**src/rtl/scene_ctrl_pkg.sv**
```systemverilog
// Shared game definitions: scene encoding and fade defaults used by the scene controller.
package scene_ctrl_pkg;

  typedef enum logic [2:0] {
    SceneMenu    = 3'd0,
    SceneFadeOut = 3'd1,
    SceneLoad    = 3'd2,
    SceneFadeIn  = 3'd3,
    ScenePlay    = 3'd4
  } scene_t;

  localparam int unsigned FadeFramesDefault = 16;

  // Main stage is held in reset only while the menu owns the screen.
  function automatic logic main_released(input scene_t s);
    return (s != SceneMenu) && (s != SceneFadeOut);
  endfunction

endpackage

```
**src/rtl/scene_fade.sv**
```systemverilog
// Per-channel brightness scaling: (chan * level) >> ShiftW, registered once.
module scene_fade #(
  parameter int unsigned ShiftW = 4
) (
  input  logic            i_clk_pix,
  input  logic            i_rst_n,
  input  logic [23:0]     rgb,
  input  logic [ShiftW:0] level,
  output logic [7:0]      red,
  output logic [7:0]      green,
  output logic [7:0]      blue
);

  localparam int unsigned ProdW = 8 + ShiftW + 1;

  logic [7:0] red_d, green_d, blue_d;
  logic [7:0] red_q, green_q, blue_q;

  function automatic logic [7:0] scale(input logic [7:0] chan, input logic [ShiftW:0] lvl);
    logic [ProdW-1:0] prod;
    prod = ProdW'(chan) * ProdW'(lvl);
    return 8'(prod >> ShiftW);
  endfunction

  always_comb begin
    red_d   = scale(rgb[23:16], level);
    green_d = scale(rgb[15:8], level);
    blue_d  = scale(rgb[7:0], level);
  end

  always_ff @(posedge i_clk_pix) begin
    if (!i_rst_n) begin
      red_q   <= 8'h00;
      green_q <= 8'h00;
      blue_q  <= 8'h00;
    end else begin
      red_q   <= red_d;
      green_q <= green_d;
      blue_q  <= blue_d;
    end
  end

  assign red   = red_q;
  assign green = green_q;
  assign blue  = blue_q;

endmodule

```
**src/rtl/scene_ctrl.sv**
```systemverilog
// Menu -> main stage hand-over: frame-locked fade out, main-stage load, fade in, play.
module scene_ctrl
  import scene_ctrl_pkg::*;
#(
  parameter int unsigned FADE_FRAMES = FadeFramesDefault
) (
  input  logic        i_clk_pix,
  input  logic        i_rst_n,
  input  logic        i_frame,
  input  logic        i_menu_start,
  input  logic [23:0] i_menu_rgb,
  input  logic        i_main_loaded,
  input  logic [23:0] i_main_rgb,
  output logic        o_main_rst_n,
  output logic        o_main_ready,
  output logic [2:0]  o_scene,
  output logic [7:0]  o_red,
  output logic [7:0]  o_green,
  output logic [7:0]  o_blue
);

  localparam int unsigned CntW = $clog2(FADE_FRAMES);
  localparam logic [CntW-1:0] CntMax = CntW'(FADE_FRAMES - 1);
  localparam logic [CntW:0] FullLevel = (CntW + 1)'(FADE_FRAMES);

  scene_t          state_q, state_d;
  logic [CntW-1:0] cnt_q, cnt_d;
  logic            ready_q, ready_d;
  logic            main_rst_n_q;
  logic [23:0]     src_rgb;
  logic [CntW:0]   level;

  // Counter and state move only on frame boundaries, except the two hand-shake exits.
  always_comb begin
    state_d = state_q;
    cnt_d   = cnt_q;
    ready_d = ready_q;
    unique case (state_q)
      SceneMenu: begin
        if (i_menu_start) begin
          state_d = SceneFadeOut;
          cnt_d   = '0;
        end
      end
      SceneFadeOut: begin
        if (i_frame) begin
          if (cnt_q == CntMax) begin
            state_d = SceneLoad;
            cnt_d   = '0;
          end else begin
            cnt_d = cnt_q + CntW'(1);
          end
        end
      end
      SceneLoad: begin
        if (i_main_loaded) begin
          state_d = SceneFadeIn;
          cnt_d   = CntMax;
          ready_d = 1'b1;
        end
      end
      SceneFadeIn: begin
        if (i_frame) begin
          if (cnt_q == '0) begin
            state_d = ScenePlay;
          end else begin
            cnt_d = cnt_q - CntW'(1);
          end
        end
      end
      ScenePlay: begin
      end
      default: begin
        state_d = SceneMenu;
        cnt_d   = '0;
      end
    endcase
  end

  always_ff @(posedge i_clk_pix) begin
    if (!i_rst_n) begin
      state_q      <= SceneMenu;
      cnt_q        <= '0;
      ready_q      <= 1'b0;
      main_rst_n_q <= 1'b0;
    end else begin
      state_q      <= state_d;
      cnt_q        <= cnt_d;
      ready_q      <= ready_d;
      main_rst_n_q <= main_released(state_d);
    end
  end

  always_comb begin
    src_rgb = i_menu_rgb;
    level   = FullLevel;
    unique case (state_q)
      SceneMenu: begin
      end
      SceneFadeOut: begin
        level = FullLevel - {1'b0, cnt_q};
      end
      SceneLoad: begin
        src_rgb = 24'h000000;
      end
      SceneFadeIn: begin
        src_rgb = i_main_rgb;
        level   = FullLevel - {1'b0, cnt_q};
      end
      ScenePlay: begin
        src_rgb = i_main_rgb;
      end
      default: begin
        src_rgb = 24'h000000;
      end
    endcase
  end

  scene_fade #(
    .ShiftW (CntW)
  ) u_fade (
    .i_clk_pix (i_clk_pix),
    .i_rst_n   (i_rst_n),
    .rgb       (src_rgb),
    .level     (level),
    .red       (o_red),
    .green     (o_green),
    .blue      (o_blue)
  );

  assign o_scene      = state_q;
  assign o_main_ready = ready_q;
  assign o_main_rst_n = main_rst_n_q;

endmodule

```
**config.mk**
```make
export PLATFORM = asap7
export DESIGN_NAME = scene_ctrl
export DESIGN_NICKNAME = d
export VERILOG_FILES = /design/src/rtl/scene_ctrl_pkg.sv /design/src/rtl/scene_fade.sv /design/src/rtl/scene_ctrl.sv
export SDC_FILE = /design/constraint.sdc
export NUM_CORES = 1
export LEC_CHECK = 0
export ABC_CLOCK_PERIOD_IN_PS = 730
export BUFFER_PORTS_ARGS = -buffer_cell BUFx4_ASAP7_75t_R
export CORE_MARGIN = 1.5
export CORE_UTILIZATION = 49
export CORNER = BC
export CTS_CLUSTER_SIZE = 16
export DETAILED_ROUTE_END_ITERATION = 10
export GPL_TIMING_DRIVEN = 1
export PLACE_DENSITY = 0.72
export REMOVE_ABC_BUFFERS = 1
export SLEW_MARGIN = 0
export SYNTH_ARGS = -nofsm -noshare
export SYNTH_HDL_FRONTEND = slang
export SYNTH_SLANG_ARGS = --single-unit
```
**constraint.sdc**
```tcl
# times in ps, capacitances in fF
create_clock -name i_clk_pix -period 730 [get_ports i_clk_pix]
set_input_delay 73 -clock i_clk_pix [delete_from_list [all_inputs] [get_ports i_clk_pix]]
set_output_delay 73 -clock i_clk_pix [all_outputs]
set_load 1 [all_outputs]
```
-- After elaboration in Yosys (flattened, before gate mapping)
Cells that the tools add are included.
- register bits: 33
- input bits: 53
- equality and inequality tests: 11
- multiplexer cells: 16
- add/sub/neg operators: 3
- multipliers: 3
- reduce and logical (&&, ||, !) cells: 9
- bitwise operators: 1
- operators with widths (kind ; count):
    $pmux W24 S2 ; 1
    $mul A8 B5 Y12 ; 3
    $mux W4 ; 6
    $pmux W4 S5 ; 1
    $mux W3 ; 6
    $pmux W3 S5 ; 1
    $ne A2 B2 Y1 const B ; 5
    $eq A3 B2 Y1 const B ; 2
    $reduce_and A6 Y1 ; 1
    $reduce_or A2 Y1 ; 3
    $mux W5 ; 1
    $sub A5 B4 Y5 const A ; 1
    $add A4 B1 Y4 const B ; 1
    $eq A4 B4 Y1 const B ; 1
    $logic_not A4 Y1 ; 1
    $sub A4 B1 Y4 const B ; 1
    $eq A3 B1 Y1 const B ; 1
    $eq A3 B3 Y1 const B ; 1
    $logic_not A3 Y1 ; 1
    $ne A3 B1 Y1 const B ; 1
    $reduce_bool A3 Y1 ; 1
    $reduce_and A2 Y1 ; 1
    $logic_and A1 B1 Y1 ; 1
    $not A1 Y1 ; 1

-- Depth between registers and ports, before layout
Gate-level depths: netlist (run 1).
- word-level depth: 6
- gate-level depth with buffers: 24
- gate-level depth less buffers: 21

-- Hierarchy
From an unflattened synthesis (run 1), not the netlist that was laid out.
- cells, all modules: 586
- area total of the unflattened synthesis: 68.890 um^2
- by module, submodules not included (module ; times used ; seq. area each (um^2) ; cells each ; area an instance (um^2)):
    scene_fade ; 1 ; 6.998 ; 465 ; 54.369
    scene_ctrl ; 1 ; 2.624 ; 121 ; 14.522

-- Worst setup path after synthesis (run 1)
OpenSTA, ideal clock, no wires.
- path type: register to register
- start point: reg state_q[0] (netlist: o_scene[0])
- end point: reg u_fade.green_q[6] (netlist: u_fade.green[6])
- cell stages (with the launch flop): 25
- data arrival time: 508.1 ps
- clock period less this slack: 522.7 ps
- path slack: 207.3 ps
- library setup time: 14.5 ps
- buffers on the path: 3
- cells stage by stage: DFFHQNx1 > BUFx6f > AND2x2 > AND2x4 > BUFx6f > AO21x1 > BUFx2 > AO32x1 > AO32x1 > XOR2x2 > FAx1 > INVx1 > FAx1 > INVx1 > FAx1 > INVx1 > FAx1 > MAJx2 > MAJx2 > MAJx2 > INVx1 > OA211x2 > AO21x1 > XNOR2x1 > NOR2x1
- word-level cells in the longest chain between the ends: 4
- elaborated cells between the ends (all ways): 10
- RTL lines (element ; line ; source):
    start, declared ; scene_ctrl.sv:26 ; scene_t state_q, state_d;
    start signal, assigned ; scene_ctrl.sv:82 ; state_q <= SceneMenu;
    start signal, assigned ; scene_ctrl.sv:87 ; state_q <= state_d;
    $eq A3 B1 Y1 (tied with other cells) ; scene_ctrl.sv:97 ; unique case (state_q)
    $reduce_or A2 Y1 (no line) ; -- ;
    $pmux W24 S2 / $mux W5 (equally long branches) ; -- ;
    $mul A8 B5 Y12 (*) ; scene_fade.sv:21 ; prod = ProdW'(chan) * ProdW'(lvl);
    end signal, assigned ; scene_fade.sv:38 ; green_q <= green_d;
    end, declared ; scene_fade.sv:17 ; logic [7:0] red_q, green_q, blue_q;
Mark *: on every way between the ends. The rest lies on a longest branch, timed or not.
A chain may end at the register's enable or synchronous reset.

-- Final worst setup path (run 1)
- start point: reg state_q[2] (netlist: o_scene[2])
- end point: reg u_fade.red_q[6] (netlist: u_fade.red[6])
- word-level cells in the longest chain between the ends: 4
- elaborated cells between the ends (all ways): 10
- RTL lines (element ; line ; source):
    $eq A3 B1 Y1 (tied with other cells) ; scene_ctrl.sv:97 ;
    $reduce_or A2 Y1 (no line) ; -- ;
    $pmux W24 S2 / $mux W5 (equally long branches) ; -- ;
    $mul A8 B5 Y12 (*) ; scene_fade.sv:21 ;
    end signal, assigned ; scene_fade.sv:37 ; red_q <= red_d;
    end, declared ; scene_fade.sv:17 ;
Marked as above.

==> impl_results.html, run 1 <==
<table>
<tr><th>Metric</th><th>Value</th></tr>
<tr><th colspan="2">Power and ir drop</th></tr>
<tr><td>LEAKAGE</td><td>54.03 nW</td></tr>
<tr><td>Pwr Density</td><td>about 3700 mW/mm²</td></tr>
<tr><td>Worst voltage drop across the vdd grid</td><td>1.243 mV</td></tr>
<tr><th colspan="2">Final layout</th></tr>
<tr><td>Area growth from synthesis to layout</td><td>12.37%</td></tr>
<tr><td>Final cell count without fillers</td><td>755</td></tr>
<tr><td>Nets@finish</td><td>757</td></tr>
<tr><td>Share of post-route cells with drive strength above 1</td><td>0.4141</td></tr>
<tr><td>Total inserted antenna cells</td><td>0</td></tr>
<tr><th colspan="2">Die</th></tr>
<tr><td>Horiz. Die Dim</td><td>roughly 15 µm</td></tr>
<tr><td>Die height</td><td>14.95 µm</td></tr>
<tr><td>Area of the placeable core</td><td>138.6 µm²</td></tr>
<tr><td>Number of placement rows</td><td>43</td></tr>
<tr><td>Initial Util</td><td>0.5052</td></tr>
<tr><td>Die Footprint</td><td>between 200 and 250 µm²</td></tr>
<tr><td>Number of top-level pins</td><td>82</td></tr>
<tr><th colspan="2">Logic synthesis</th></tr>
<tr><td>Warnings, synthesis</td><td>1</td></tr>
<tr><td>Post-Syn Area per Cell</td><td>0.1140 µm²</td></tr>
<tr><td>Number of standard cells after synthesis</td><td>614</td></tr>
<tr><td>Cell type contributing the most total cell area after synthesis</td><td>DFFHQNx1_ASAP7_75t_R</td></tr>
<tr><td>Count of distinct cell types in the synthesized netlist</td><td>40</td></tr>
<tr><td>Portion of synthesized cell area occupied by the leading cell type</td><td>0.1375</td></tr>
<tr><td>Sequential area share after synthesis</td><td>0.1375</td></tr>
<tr><td>Area of the mapped netlist</td><td>~70 µm²</td></tr>
<tr><td>Flops &amp; latches, synth</td><td>33</td></tr>
<tr><td>Top post-synthesis cells by area</td><td>DFFHQNx1_ASAP7_75t_R 14%, FAx1_ASAP7_75t_R 10%, AND2x2_ASAP7_75t_R 10%</td></tr>
<tr><th colspan="2">Timing</th></tr>
<tr><td>RSZ-0062 raised after global routing</td><td>false</td></tr>
<tr><td>Highest Clock Rate</td><td>~1.7 GHz</td></tr>
<tr><td>Tightest Pin Transition</td><td>168.0 ps</td></tr>
<tr><td>Worst slack on hold paths</td><td>56.21 ps</td></tr>
<tr><td>Final Critical Period</td><td>577.8 ps</td></tr>
<tr><td>Worst max-slew margin expressed relative to the limit</td><td>0.4750</td></tr>
<tr><td>Hold Vio Cnt, Final</td><td>0</td></tr>
<tr><td>Count of final max-slew check failures</td><td>0</td></tr>
<tr><td>Sum Neg Setup Slack</td><td>0 ps</td></tr>
<tr><td>Layout Skew</td><td>2.683 ps</td></tr>
<tr><td>Final Cycle Share</td><td>0.7915</td></tr>
<tr><td>Final setup violation count</td><td>0</td></tr>
<tr><th colspan="2">Run status</th></tr>
<tr><td>Run status</td><td>completed</td></tr>
<tr><th colspan="2">Place</th></tr>
<tr><td>Input/output buffers</td><td>81</td></tr>
<tr><td>Post-placement cell count</td><td>748</td></tr>
<tr><td>Half-perimeter wire length after detailed placement</td><td>between 1000 and 1500 µm</td></tr>
<tr><td>Gp weighted congestion</td><td>~0.53</td></tr>
<tr><th colspan="2">Flow run</th></tr>
<tr><td>Number of max-cap violations</td><td>0</td></tr>
<tr><th colspan="2">Setup path</th></tr>
<tr><td>WS Path Type</td><td>reg2reg</td></tr>
<tr><td>Arrival time of the worst setup path</td><td>610 ps</td></tr>
<tr><td>Launching element type of the critical path</td><td>register</td></tr>
<tr><td>Max incr delay on CP</td><td>42 ps</td></tr>
<tr><td>Largest fanout on the critical path</td><td>39</td></tr>
<tr><td>Slowest stage cell on the critical path</td><td>AO32x1_ASAP7_75t_R</td></tr>
<tr><td>Critical path cell sequence</td><td>BUFx3 &gt; INVx2 &gt; AND2x4 &gt; AO21x1 &gt; AO32x1 &gt; AO32x1 &gt; XOR2x2 &gt; FAx1 &gt; INVx1 &gt; FAx1 &gt; INVx1 &gt; FAx1 &gt; INVx1 &gt; FAx1 &gt; MAJx2 &gt; MAJx2 &gt; MAJx2 &gt; INVx1 &gt; OA211x2 &gt; AO21x1 &gt; XNOR2x1 &gt; NOR2x1</td></tr>
<tr><td>Register-to-register setup slack</td><td>152 ps</td></tr>
<tr><td>Kind of end point of the critical path</td><td>register</td></tr>
<tr><td>Data required time at the worst endpoint</td><td>762 ps</td></tr>
<tr><th colspan="2">Detailed routing</th></tr>
<tr><td>Routed wire length per instance</td><td>1.878 µm</td></tr>
<tr><td>WL M2</td><td>roughly 480 µm</td></tr>
<tr><td>Via-to-Cell Ratio</td><td>approximately 7.2</td></tr>
<tr><td>Routed Antenna Nets</td><td>0</td></tr>
<tr><td>Total DRC errors in the routed layout</td><td>0</td></tr>
<tr><td>Vias after detailed routing</td><td>approximately 5400</td></tr>
<tr><td>M4 WL</td><td>115 µm</td></tr>
<tr><td>Detailed router's first-iteration violation count</td><td>~210</td></tr>
<tr><td>Uppermost routed layer</td><td>M5</td></tr>
<tr><td>1st-pass router iterations</td><td>5</td></tr>
<tr><td>Wirelength, routed</td><td>1418 µm</td></tr>
<tr><td>Routed wire length on M3</td><td>748 µm</td></tr>
<tr><th colspan="2">Global route</th></tr>
<tr><td>Total GRT Usage</td><td>0.07736</td></tr>
<tr><td>First-pass GRT wire length</td><td>2327 µm</td></tr>
<tr><td>Overflow after GRT</td><td>0</td></tr>
<tr><td>Maximum number of pins on one net before global-route repair</td><td>40</td></tr>
<tr><td>Via count of the first global-routing pass</td><td>5031</td></tr>
<tr><th colspan="2">Clock tree</th></tr>
<tr><td>Hold-fix buffer count after cts</td><td>0</td></tr>
<tr><td>Clock latency of the later-clocked register in the worst-skew pair</td><td>43 ps</td></tr>
<tr><td>Buffer depth of the longest clock path</td><td>2</td></tr>
<tr><td>Root buf cell</td><td>BUFx4_ASAP7_75t_R</td></tr>
<tr><td>Count of H-tree levels built during CTS</td><td>2</td></tr>
<tr><td>CTS buffer count</td><td>5</td></tr>
<tr><td>CTS clock-pin slew for the worst setup and hold paths</td><td>approximately 16 ps</td></tr>
<tr><td>Number of sinks on the clock net</td><td>33</td></tr>
<tr><td>Buffer count from post-CTS setup fixing</td><td>0</td></tr>
<tr><td>CTS tree</td><td>done</td></tr>
<tr><td>Cts repair resizes</td><td>0</td></tr>
<tr><th colspan="2">Hold path</th></tr>
<tr><td>Type of the most critical hold path</td><td>reg2reg</td></tr>
</table>
==> through the flow <==
stage	worst slack [ps]	power (mW)	util	cell area [µm²]
finish	152.2	0.2942	0.5677	78.66
global route	126.3	0.3054	0.5677	78.66
CTS	154.2	0.2958	0.5677	78.66
detailed placement	154.6	0.2521	0.5627	77.96
global placement	165.5	0.2503	0.5627	77.96
floorplan	126.4	0.2178	-	66.92
==> kinds of logic after synthesis <==
logic type / after synthesis / synth area share
adder cells (fa/ha/maj): 57 / 0.1433
XOR/XNOR: 49 / 0.1137
AND/OR/NAND/NOR: 202 / 0.2595
buffers and inverters: 124 / 0.09956
AO/OA/AOI/OAI: 149 / 0.2464
flip-flops: 33 / 0.1375
==> sequential cells by signal, indices dropped and copies added (netlist names) <==
signal        count
u_fade.blue       8
o_scene           3
cnt_q             4
o_main_rst_n      1
o_main_ready      1
u_fade.red        8
u_fade.green      8
==> path summary, 6_finish.rpt <==
path	from	endpoint	depth (start not counted)
min reg2reg	o_main_ready	o_main_ready	3
max	o_scene[2]	u_fade.red[6]	22
max reg2reg	o_scene[2]	u_fade.red[6]	22
min	o_main_ready	o_main_ready	3
==> Yosys cell counts, drive strengths merged <==
library cell  number
OAI22              3
FA                35
INV               88
AOI21             17
AO22              21
AOI221             1
OR3               12
OAI21              6
OA21              12
NAND3              1
XNOR2             34
AND2              81
XOR2              15
OR4                2
DFFHQN            33
NAND2             20
AO32              38
NOR3               1
AO21              31
AND4               9
AO221              6
BUF               36
OA211              8
OR2                7
OA22               1
AND3              36
MAJ               22
AO222              1
NOR2              33
AOI22              4
==> area by class of cell <==
type | instances | area [µm²]
fillers | 765 | 59.89
repair buffers | 84 | 8.529
multi-input cells | 457 | 53.41
flip-flops and latches | 33 | 9.623
well taps | 86 | 2.508
inverters | 88 | 3.893
clock buffers | 7 | 0.6998
==> cell usage in the layout (no fill, tap or decap), types with 15 or more instances in the layout <==
cell type,count
AND2x2_ASAP7_75t_R,80
AND3x1_ASAP7_75t_R,35
AO21x1_ASAP7_75t_R,30
AO22x1_ASAP7_75t_R,16
AO32x1_ASAP7_75t_R,38
AOI21x1_ASAP7_75t_R,17
BUFx4_ASAP7_75t_R,86
DFFHQNx1_ASAP7_75t_R,33
FAx1_ASAP7_75t_R,35
INVx1_ASAP7_75t_R,85
MAJx2_ASAP7_75t_R,22
NAND2x1_ASAP7_75t_R,20
NOR2x1_ASAP7_75t_R,31
XNOR2x2_ASAP7_75t_R,27
XOR2x2_ASAP7_75t_R,15
==> worst max-delay path: cells and delay by family, from the launching register on <==
| family | cells | cell delay, ps |
|---|---|---|
| simple gates | 2 | 32 |
| xor+xnor | 2 | 45 |
| buf+inv | 6 | 106 |
| fa+ha+maj | 7 | 185 |
| flops | 1 | 42 |
| compound gates | 5 | 148 |
==> per-layer routing <==
layer  global-route usage  vias up
M5                0.02759        0
M3                 0.1665      312
M2                 0.1582     2929
M1                      -     2119
M6                      0        0
M7                      0        -
M4                0.02227       72
==> report_power, final <==
part	internal [mW]	total (mW)	switching (mW)
clock	0.0214	0.0447	0.0233
sequential	0.0793	0.0831	0.00383
combinational	0.0860	0.166	0.0803
Power figures use the tool's default switching activity.
==> run 2, diff against run 1 <==
--- a/config.mk
+++ b/config.mk
@@ -5,7 +5,7 @@
 export SDC_FILE = /design/constraint.sdc
 export NUM_CORES = 1
 export LEC_CHECK = 0
-export ABC_CLOCK_PERIOD_IN_PS = 730
+export ABC_CLOCK_PERIOD_IN_PS = 560
 export BUFFER_PORTS_ARGS = -buffer_cell BUFx4_ASAP7_75t_R
 export CORE_MARGIN = 1.5
 export CORE_UTILIZATION = 49
==> constraint.sdc (replaced) <==
# times in ps, capacitances in fF
create_clock -name i_clk_pix -period 560 [get_ports i_clk_pix]
set_input_delay 56 -clock i_clk_pix [delete_from_list [all_inputs] [get_ports i_clk_pix]]
set_output_delay 56 -clock i_clk_pix [all_outputs]
set_load 1 [all_outputs]
==> impl_results.html, run 2 (synthesis results as in run 1) <==
<table>
<tr><th>Metric</th><th>Value</th></tr>
<tr><th colspan="2">Setup path</th></tr>
<tr><td>Largest fanout on the critical path</td><td>13 (-67%)</td></tr>
<tr><td>Kind of end point of the critical path</td><td>register</td></tr>
<tr><td>Depth of the worst register-to-register path</td><td>21 (-4.5%)</td></tr>
<tr><td>Data required time at the worst endpoint</td><td>592 ps (-170 ps)</td></tr>
<tr><td>Slowest stage cell on the critical path</td><td>DFFHQNx1_ASAP7_75t_R</td></tr>
<tr><td>Max incr delay on CP</td><td>51 ps (+8 ps)</td></tr>
<tr><td>WS Path Type</td><td>reg2reg</td></tr>
<tr><td>Launching element type of the critical path</td><td>register</td></tr>
<tr><td>Critical path cell sequence</td><td>AND2x2 &gt; AND2x4 &gt; AO21x1 &gt; AO32x1 &gt; AO32x1 &gt; XOR2x2 &gt; FAx1 &gt; INVx1 &gt; FAx1 &gt; INVx1 &gt; FAx1 &gt; INVx1 &gt; FAx1 &gt; MAJx2 &gt; MAJx2 &gt; MAJx2 &gt; INVx1 &gt; OA211x2 &gt; AO21x1 &gt; XNOR2x1 &gt; NOR2x1</td></tr>
<tr><td>Arrival time of the worst setup path</td><td>572 ps (-38 ps)</td></tr>
<tr><th colspan="2">Clock tree</th></tr>
<tr><td>Root buf cell</td><td>BUFx4_ASAP7_75t_R</td></tr>
<tr><td>Count of H-tree levels built during CTS</td><td>2 (unchanged)</td></tr>
<tr><td>Buffer depth of the longest clock path</td><td>2 (unchanged)</td></tr>
<tr><td>Clock latency of the later-clocked register in the worst-skew pair</td><td>42 ps (about the same)</td></tr>
<tr><td>Hold-fix buffer count after cts</td><td>0 (unchanged)</td></tr>
<tr><td>CTS buffer count</td><td>5 (unchanged)</td></tr>
<tr><td>Number of sinks on the clock net</td><td>33 (unchanged)</td></tr>
<tr><td>CTS tree</td><td>done</td></tr>
<tr><td>Buffer count from post-CTS setup fixing</td><td>0 (unchanged)</td></tr>
<tr><td>Cts repair resizes</td><td>0 (unchanged)</td></tr>
<tr><td>CTS clock-pin slew for the worst setup and hold paths</td><td>15 ps (about the same)</td></tr>
<tr><th colspan="2">Timing</th></tr>
<tr><td>Final Critical Period</td><td>540.2 ps (-37.62 ps)</td></tr>
<tr><td>Count of final max-slew check failures</td><td>0 (unchanged)</td></tr>
<tr><td>Final Cycle Share</td><td>0.9647 (+0.1731)</td></tr>
<tr><td>RSZ-0062 raised after global routing</td><td>false</td></tr>
<tr><td>Hold Vio Cnt, Final</td><td>0 (unchanged)</td></tr>
<tr><td>Worst max-slew margin expressed relative to the limit</td><td>0.5875 (+0.1126)</td></tr>
<tr><td>Layout Skew</td><td>2.688 ps (+0.004390 ps)</td></tr>
<tr><td>Highest Clock Rate</td><td>1.851 GHz (+7.0%)</td></tr>
<tr><td>Final setup violation count</td><td>0 (unchanged)</td></tr>
<tr><td>Tightest Pin Transition</td><td>132.0 ps (-36.02 ps)</td></tr>
<tr><th colspan="2">Detailed routing</th></tr>
<tr><td>Total DRC errors in the routed layout</td><td>0 (unchanged)</td></tr>
<tr><td>1st-pass router iterations</td><td>4 (-1)</td></tr>
<tr><td>Routed Antenna Nets</td><td>0 (unchanged)</td></tr>
<tr><td>Routed wire length per instance</td><td>1.865 µm (-0.69%)</td></tr>
<tr><td>Wirelength, routed</td><td>1425 µm (+0.49%)</td></tr>
<tr><td>Vias after detailed routing</td><td>5432 (unchanged)</td></tr>
<tr><td>Detailed router's first-iteration violation count</td><td>196 (-8.4%)</td></tr>
<tr><td>Via-to-Cell Ratio</td><td>7.110 (-1.2%)</td></tr>
<tr><th colspan="2">Final layout</th></tr>
<tr><td>Most common cell after layout, fill and taps aside</td><td>BUFx4_ASAP7_75t_R</td></tr>
<tr><td>Total inserted antenna cells</td><td>0 (unchanged)</td></tr>
<tr><td>Nets@finish</td><td>766 (+1.2%)</td></tr>
<tr><td>Footprint of the multi-input gates</td><td>53.41 µm² (unchanged)</td></tr>
<tr><td>Commonest non-fill, non-tap cells in the layout</td><td>86 x BUFx4_ASAP7_75t_R, 85 x INVx1_ASAP7_75t_R, 80 x AND2x2_ASAP7_75t_R</td></tr>
<tr><td>Share of post-route cells with drive strength above 1</td><td>0.4218 (+0.007778)</td></tr>
<tr><td>Fillers</td><td>778 (+1.7%)</td></tr>
<tr><td>Area growth from synthesis to layout</td><td>13.50%</td></tr>
<tr><td>Area occupied by registers</td><td>9.623 µm² (unchanged)</td></tr>
<tr><td>Final cell count without fillers</td><td>764 (+1.2%)</td></tr>
<tr><td>Utilization after layout</td><td>0.5734 (+0.005683)</td></tr>
<tr><th colspan="2">Die</th></tr>
<tr><td>Horiz. Die Dim</td><td>14.95 µm (unchanged)</td></tr>
<tr><td>Number of placement rows</td><td>43 (unchanged)</td></tr>
<tr><td>Number of top-level pins</td><td>82 (unchanged)</td></tr>
<tr><td>Die Footprint</td><td>223.6 µm² (unchanged)</td></tr>
<tr><td>Die height</td><td>14.95 µm (unchanged)</td></tr>
<tr><td>Area of the placeable core</td><td>138.6 µm² (unchanged)</td></tr>
<tr><td>Initial Util</td><td>0.5052 (unchanged)</td></tr>
<tr><th colspan="2">Hold path</th></tr>
<tr><td>Type of the most critical hold path</td><td>in2reg</td></tr>
<tr><td>Number of cells traversed by the worst hold path</td><td>3 (unchanged)</td></tr>
<tr><th colspan="2">Power and ir drop</th></tr>
<tr><td>Pwr Density</td><td>4855 mW/mm² (+30%)</td></tr>
<tr><td>Overall power</td><td>0.3857 mW (+31%)</td></tr>
<tr><td>Worst voltage drop across the vdd grid</td><td>1.770 mV (+42%)</td></tr>
<tr><td>LEAKAGE</td><td>55.03 nW (+1.9%)</td></tr>
<tr><th colspan="2">Flow run</th></tr>
<tr><td>Number of max-cap violations</td><td>0 (unchanged)</td></tr>
<tr><th colspan="2">Place</th></tr>
<tr><td>Half-perimeter wire length after detailed placement</td><td>1189 µm (+3.0%)</td></tr>
<tr><td>Gp weighted congestion</td><td>0.5599 (+4.7%)</td></tr>
<tr><td>Post-placement cell count</td><td>757 (+1.2%)</td></tr>
<tr><td>Input/output buffers</td><td>81 (unchanged)</td></tr>
<tr><th colspan="2">Global route</th></tr>
<tr><td>Total GRT Usage</td><td>0.07824 (+0.0008772)</td></tr>
<tr><td>Overflow after GRT</td><td>0 (unchanged)</td></tr>
<tr><td>Via count of the first global-routing pass</td><td>5203 (+3.4%)</td></tr>
<tr><td>First-pass GRT wire length</td><td>2383 µm (+2.4%)</td></tr>
<tr><td>Maximum number of pins on one net before global-route repair</td><td>40 (unchanged)</td></tr>
<tr><th colspan="2">Run status</th></tr>
<tr><td>Run status</td><td>completed</td></tr>
</table>
run 2: cell types whose count changed in the layout (fill, tap and decap cells not counted), sizes merged:
cell | previous run | this run
BUF | 91 | 100
run 2: path summary, 6_finish.rpt:
path            startpoint       endpoint  slack [ps]
max             o_scene[0]  u_fade.red[6]          20
min          i_main_loaded   o_main_ready          45
max reg2reg     o_scene[0]  u_fade.red[6]          20
min reg2reg   o_main_ready   o_main_ready          56
run 2: through the flow:
| stage | setup slack, ps | hold WS (ps) | area [µm²] | TNS, ps |
|---|---|---|---|---|
| 4_1_cts | 23.16 | 44.09 | 79.45 | 0 |
| 3_3_place_gp | 32.34 | 55.18 | 78.75 | 0 |
| 6_report | 19.80 | 44.62 | 79.45 | 0 |
| 3_5_place_dp | 23.43 | 55.36 | 78.75 | 0 |
| 5_1_grt | 1.594 | 42.75 | 79.45 | 0 |
| 2_1_floorplan | -43.63 | 55.89 | 66.92 | -161.9 |
run 2: layout make-up:
cell class,count,area share
tap,86,0.03157
timing repair buffer,93,0.1173
multi-input combinational,457,0.6722
inverter,88,0.04900
sequential,33,0.1211
clock buffer,7,0.008809
run 2: power breakdown:
part / switching [mW] / internal [mW]
combinational: 0.106 / 0.114
sequential: 0.00390 / 0.103
clock: 0.0299 / 0.0279
run 2: routing by layer:
| layer | global-route usage | vias to the layer above | routed length, µm |
|---|---|---|---|
| M7 | 0 | - | 0 |
| M6 | 0 | 0 | 0 |
| M5 | 0.02813 | 0 | 69 |
| M4 | 0.02245 | 74 | 118 |
| M3 | 0.1707 | 317 | 762 |
| M2 | 0.1570 | 2903 | 474 |
| M1 | - | 2138 | - |
run 2: critical path: cells and delay by family (launching register included):
family | cells | cell delay (ps)
flip-flops | 1 | 51
adder cells (fa/ha/maj) | 7 | 183
AND/OR/NAND/NOR | 3 | 51
AO/OA/AOI/OAI | 5 | 147
XOR/XNOR | 2 | 44
buffers and inverters | 4 | 49
==> run 3, diff against run 2 <==
--- a/config.mk
+++ b/config.mk
@@ -7,6 +7,7 @@
 export LEC_CHECK = 0
 export ABC_CLOCK_PERIOD_IN_PS = 560
 export BUFFER_PORTS_ARGS = -buffer_cell BUFx4_ASAP7_75t_R
+export CORE_ASPECT_RATIO = 1.1
 export CORE_MARGIN = 1.5
 export CORE_UTILIZATION = 49
 export CORNER = BC
==> impl_results.html, run 3 (synthesis results as in run 1) <==
<table>
<tr><th>Metric</th><th>Value</th></tr>
<tr><th colspan="2">Hold path</th></tr>
<tr><td>Type of the most critical hold path</td><td>in2reg</td></tr>
<tr><th colspan="2">Timing</th></tr>
<tr><td>Worst max-slew margin expressed relative to the limit</td><td>0.5941 (+0.006558)</td></tr>
<tr><td>RSZ-0062 raised after global routing</td><td>false</td></tr>
<tr><td>Tightest Pin Transition</td><td>129.9 ps (-2.099 ps)</td></tr>
<tr><td>Layout Skew</td><td>2.604 ps (-0.08357 ps)</td></tr>
<tr><td>Final Critical Period</td><td>538.0 ps (-2.236 ps)</td></tr>
<tr><td>Hold Vio Cnt, Final</td><td>0 (unchanged)</td></tr>
<tr><td>Final setup violation count</td><td>0 (unchanged)</td></tr>
<tr><td>Final Cycle Share</td><td>0.9607 (-0.003994)</td></tr>
<tr><td>Count of final max-slew check failures</td><td>0 (unchanged)</td></tr>
<tr><td>Final worst slack</td><td>22.03 ps (+2.236 ps)</td></tr>
<tr><td>Highest Clock Rate</td><td>1.859 GHz (+0.42%)</td></tr>
<tr><th colspan="2">Setup path</th></tr>
<tr><td>Max incr delay on CP</td><td>43 ps (-8 ps)</td></tr>
<tr><td>Gate family responsible for the most delay along the worst path</td><td>adder cells</td></tr>
<tr><td>Data required time at the worst endpoint</td><td>591 ps (about the same)</td></tr>
<tr><td>WS Path Type</td><td>reg2reg</td></tr>
<tr><td>Critical path cell sequence</td><td>BUFx3 &gt; AO21x1 &gt; AO32x1 &gt; AO32x1 &gt; XOR2x2 &gt; FAx1 &gt; INVx1 &gt; FAx1 &gt; INVx1 &gt; FAx1 &gt; INVx1 &gt; FAx1 &gt; MAJx2 &gt; MAJx2 &gt; MAJx2 &gt; INVx1 &gt; OA211x2 &gt; AO21x1 &gt; XNOR2x1 &gt; NOR2x1</td></tr>
<tr><td>Arrival time of the worst setup path</td><td>569 ps (-3 ps)</td></tr>
<tr><td>Slowest stage cell on the critical path</td><td>AO32x1_ASAP7_75t_R</td></tr>
<tr><td>Number of buffers and inverters on the critical path</td><td>5 (+1)</td></tr>
<tr><td>Kind of end point of the critical path</td><td>register</td></tr>
<tr><td>Launching element type of the critical path</td><td>register</td></tr>
<tr><td>Largest fanout on the critical path</td><td>39 (+26)</td></tr>
<tr><th colspan="2">Clock tree</th></tr>
<tr><td>CTS buffer count</td><td>5 (unchanged)</td></tr>
<tr><td>Count of H-tree levels built during CTS</td><td>2 (unchanged)</td></tr>
<tr><td>CTS clock-pin slew for the worst setup and hold paths</td><td>16 ps (about the same)</td></tr>
<tr><td>CTS tree</td><td>done</td></tr>
<tr><td>Root buf cell</td><td>BUFx4_ASAP7_75t_R</td></tr>
<tr><td>Clock latency of the later-clocked register in the worst-skew pair</td><td>42 ps (about the same)</td></tr>
<tr><td>Cts repair resizes</td><td>0 (unchanged)</td></tr>
<tr><td>Buffer depth of the longest clock path</td><td>2 (unchanged)</td></tr>
<tr><td>Buffer count from post-CTS setup fixing</td><td>0 (unchanged)</td></tr>
<tr><td>Number of sinks on the clock net</td><td>33 (unchanged)</td></tr>
<tr><td>Hold-fix buffer count after cts</td><td>0 (unchanged)</td></tr>
<tr><th colspan="2">Final layout</th></tr>
<tr><td>Area growth from synthesis to layout</td><td>13.54% (about the same)</td></tr>
<tr><td>Utilization after layout</td><td>0.5768 (+0.003427)</td></tr>
<tr><td>Final cell count without fillers</td><td>767 (+0.39%)</td></tr>
<tr><td>Most common cell after layout, fill and taps aside</td><td>BUFx4_ASAP7_75t_R</td></tr>
<tr><td>Share of post-route cells with drive strength above 1</td><td>0.4210 (-0.0008540)</td></tr>
<tr><td>Nets@finish</td><td>765 (-0.13%)</td></tr>
<tr><td>Fillers</td><td>729 (-6.3%)</td></tr>
<tr><td>Total inserted antenna cells</td><td>0 (unchanged)</td></tr>
<tr><td>Commonest non-fill, non-tap cells in the layout</td><td>86 x BUFx4_ASAP7_75t_R, 85 x INVx1_ASAP7_75t_R, 80 x AND2x2_ASAP7_75t_R</td></tr>
<tr><th colspan="2">Die</th></tr>
<tr><td>Horiz. Die Dim</td><td>14.40 µm (-3.7%)</td></tr>
<tr><td>Area of the placeable core</td><td>137.8 µm² (-0.56%)</td></tr>
<tr><td>Initial Util</td><td>0.5080 (+0.002834)</td></tr>
<tr><td>Number of top-level pins</td><td>82 (unchanged)</td></tr>
<tr><td>Die height</td><td>15.54 µm (+3.9%)</td></tr>
<tr><td>Number of placement rows</td><td>45 (+4.7%)</td></tr>
<tr><td>Die Footprint</td><td>223.6 µm² (about the same)</td></tr>
<tr><th colspan="2">Detailed routing</th></tr>
<tr><td>1st-pass router iterations</td><td>4 (unchanged)</td></tr>
<tr><td>Wirelength, routed</td><td>1444 µm (+1.3%)</td></tr>
<tr><td>WL M2</td><td>455 µm (-4.0%)</td></tr>
<tr><td>M4 WL</td><td>154 µm (+31%)</td></tr>
<tr><td>Routed wire length on M3</td><td>764 µm (+0.26%)</td></tr>
<tr><td>Uppermost routed layer</td><td>M6</td></tr>
<tr><td>Total DRC errors in the routed layout</td><td>0 (unchanged)</td></tr>
<tr><td>Detailed router's first-iteration violation count</td><td>145 (-26%)</td></tr>
<tr><td>Via-to-Cell Ratio</td><td>7.141 (+0.43%)</td></tr>
<tr><td>Vias after detailed routing</td><td>5477 (+0.83%)</td></tr>
<tr><td>Routed Antenna Nets</td><td>0 (unchanged)</td></tr>
<tr><td>Routed wire length per instance</td><td>1.883 µm (+0.94%)</td></tr>
<tr><th colspan="2">Global route</th></tr>
<tr><td>First-pass GRT wire length</td><td>2396 µm (+0.55%)</td></tr>
<tr><td>Maximum number of pins on one net before global-route repair</td><td>40 (unchanged)</td></tr>
<tr><td>Total GRT Usage</td><td>0.07945 (+0.001210)</td></tr>
<tr><td>Overflow after GRT</td><td>0 (unchanged)</td></tr>
<tr><td>Via count of the first global-routing pass</td><td>5197 (-0.12%)</td></tr>
<tr><th colspan="2">Place</th></tr>
<tr><td>Gp weighted congestion</td><td>0.5814 (+3.8%)</td></tr>
<tr><td>Post-placement cell count</td><td>760 (+0.40%)</td></tr>
<tr><td>Half-perimeter wire length after detailed placement</td><td>1198 µm (+0.77%)</td></tr>
<tr><td>Worst setup slack after placement</td><td>26.08 ps (+2.650 ps)</td></tr>
<tr><td>Input/output buffers</td><td>81 (unchanged)</td></tr>
<tr><th colspan="2">Power and ir drop</th></tr>
<tr><td>Worst voltage drop across the vdd grid</td><td>1.179 mV (-33%)</td></tr>
<tr><td>LEAKAGE</td><td>54.82 nW (-0.38%)</td></tr>
<tr><td>Overall power</td><td>0.3862 mW (+0.13%)</td></tr>
<tr><td>Pwr Density</td><td>4859 mW/mm² (about the same)</td></tr>
<tr><th colspan="2">Flow run</th></tr>
<tr><td>Number of max-cap violations</td><td>0 (unchanged)</td></tr>
<tr><th colspan="2">Run status</th></tr>
<tr><td>Run status</td><td>completed</td></tr>
</table>
## run 3: cell types whose count changed in the layout (fill, tap and decap cells not counted)
cell and change:
BUFx3_ASAP7_75t_R -1
## run 3: stage by stage
| stage | setup TNS, ps | instance area [µm²] | hold WS, ps |
|---|---|---|---|
| 4_1_cts | 0 | 79.48 | 44.61 |
| 5_1_grt | 0 | 79.48 | 43.71 |
| 6_report | 0 | 79.48 | 44.95 |
| 3_3_place_gp | 0 | 78.78 | 54.59 |
| 2_1_floorplan | -161.9 | 66.92 | 55.89 |
| 3_5_place_dp | 0 | 78.78 | 55.59 |
## run 3: layout make-up
class,instances,area (µm²),area share
Multi-Input combinational cell,457,53.41,0.6720
Sequential cell,33,9.623,0.1211
Timing Repair Buffer,92,9.229,0.1161
Inverter,88,3.893,0.04898
Tap cell,90,2.624,0.03302
Clock buffer,7,0.6998,0.008806
## run 3: report_power, final
part	internal, mW	switching [mW]
Clock	0.0280	0.0305
Sequential	0.103	0.00448
Combinational	0.114	0.106
Total	0.245	0.141
## run 3: final timing paths
check / cells after the start / start / endpoint / slack [ps]
worst max register to register: 20 / o_scene[2] / u_fade.red[6] / 22
worst max-delay path: 20 / o_scene[2] / u_fade.red[6] / 22
worst min register to register: 3 / o_main_ready / o_main_ready / 57
worst min-delay path: 3 / i_main_loaded / o_main_ready / 45
## run 3: worst register-to-register path: stages (launching register included)
cell and delay, ps:
DFFHQNx1_ASAP7_75t_R 42, BUFx3_ASAP7_75t_R 35, AO21x1_ASAP7_75t_R 49, AO32x1_ASAP7_75t_R 44, AO32x1_ASAP7_75t_R 32, XOR2x2_ASAP7_75t_R 28, FAx1_ASAP7_75t_R 29, INVx1_ASAP7_75t_R 15
FAx1_ASAP7_75t_R 34, INVx1_ASAP7_75t_R 14, FAx1_ASAP7_75t_R 26, INVx1_ASAP7_75t_R 14, FAx1_ASAP7_75t_R 26, MAJx2_ASAP7_75t_R 27, MAJx2_ASAP7_75t_R 23, MAJx2_ASAP7_75t_R 20
INVx1_ASAP7_75t_R 6, OA211x2_ASAP7_75t_R 22, AO21x1_ASAP7_75t_R 19, XNOR2x1_ASAP7_75t_R 16, NOR2x1_ASAP7_75t_R 8
## run 3: metal layers
layer	track usage	vias up
M3	0.1730	360
M5	0.02549	2
M4	0.02130	58
M2	0.1629	2921
M1	-	2136
M6	0	0
M7	0	-
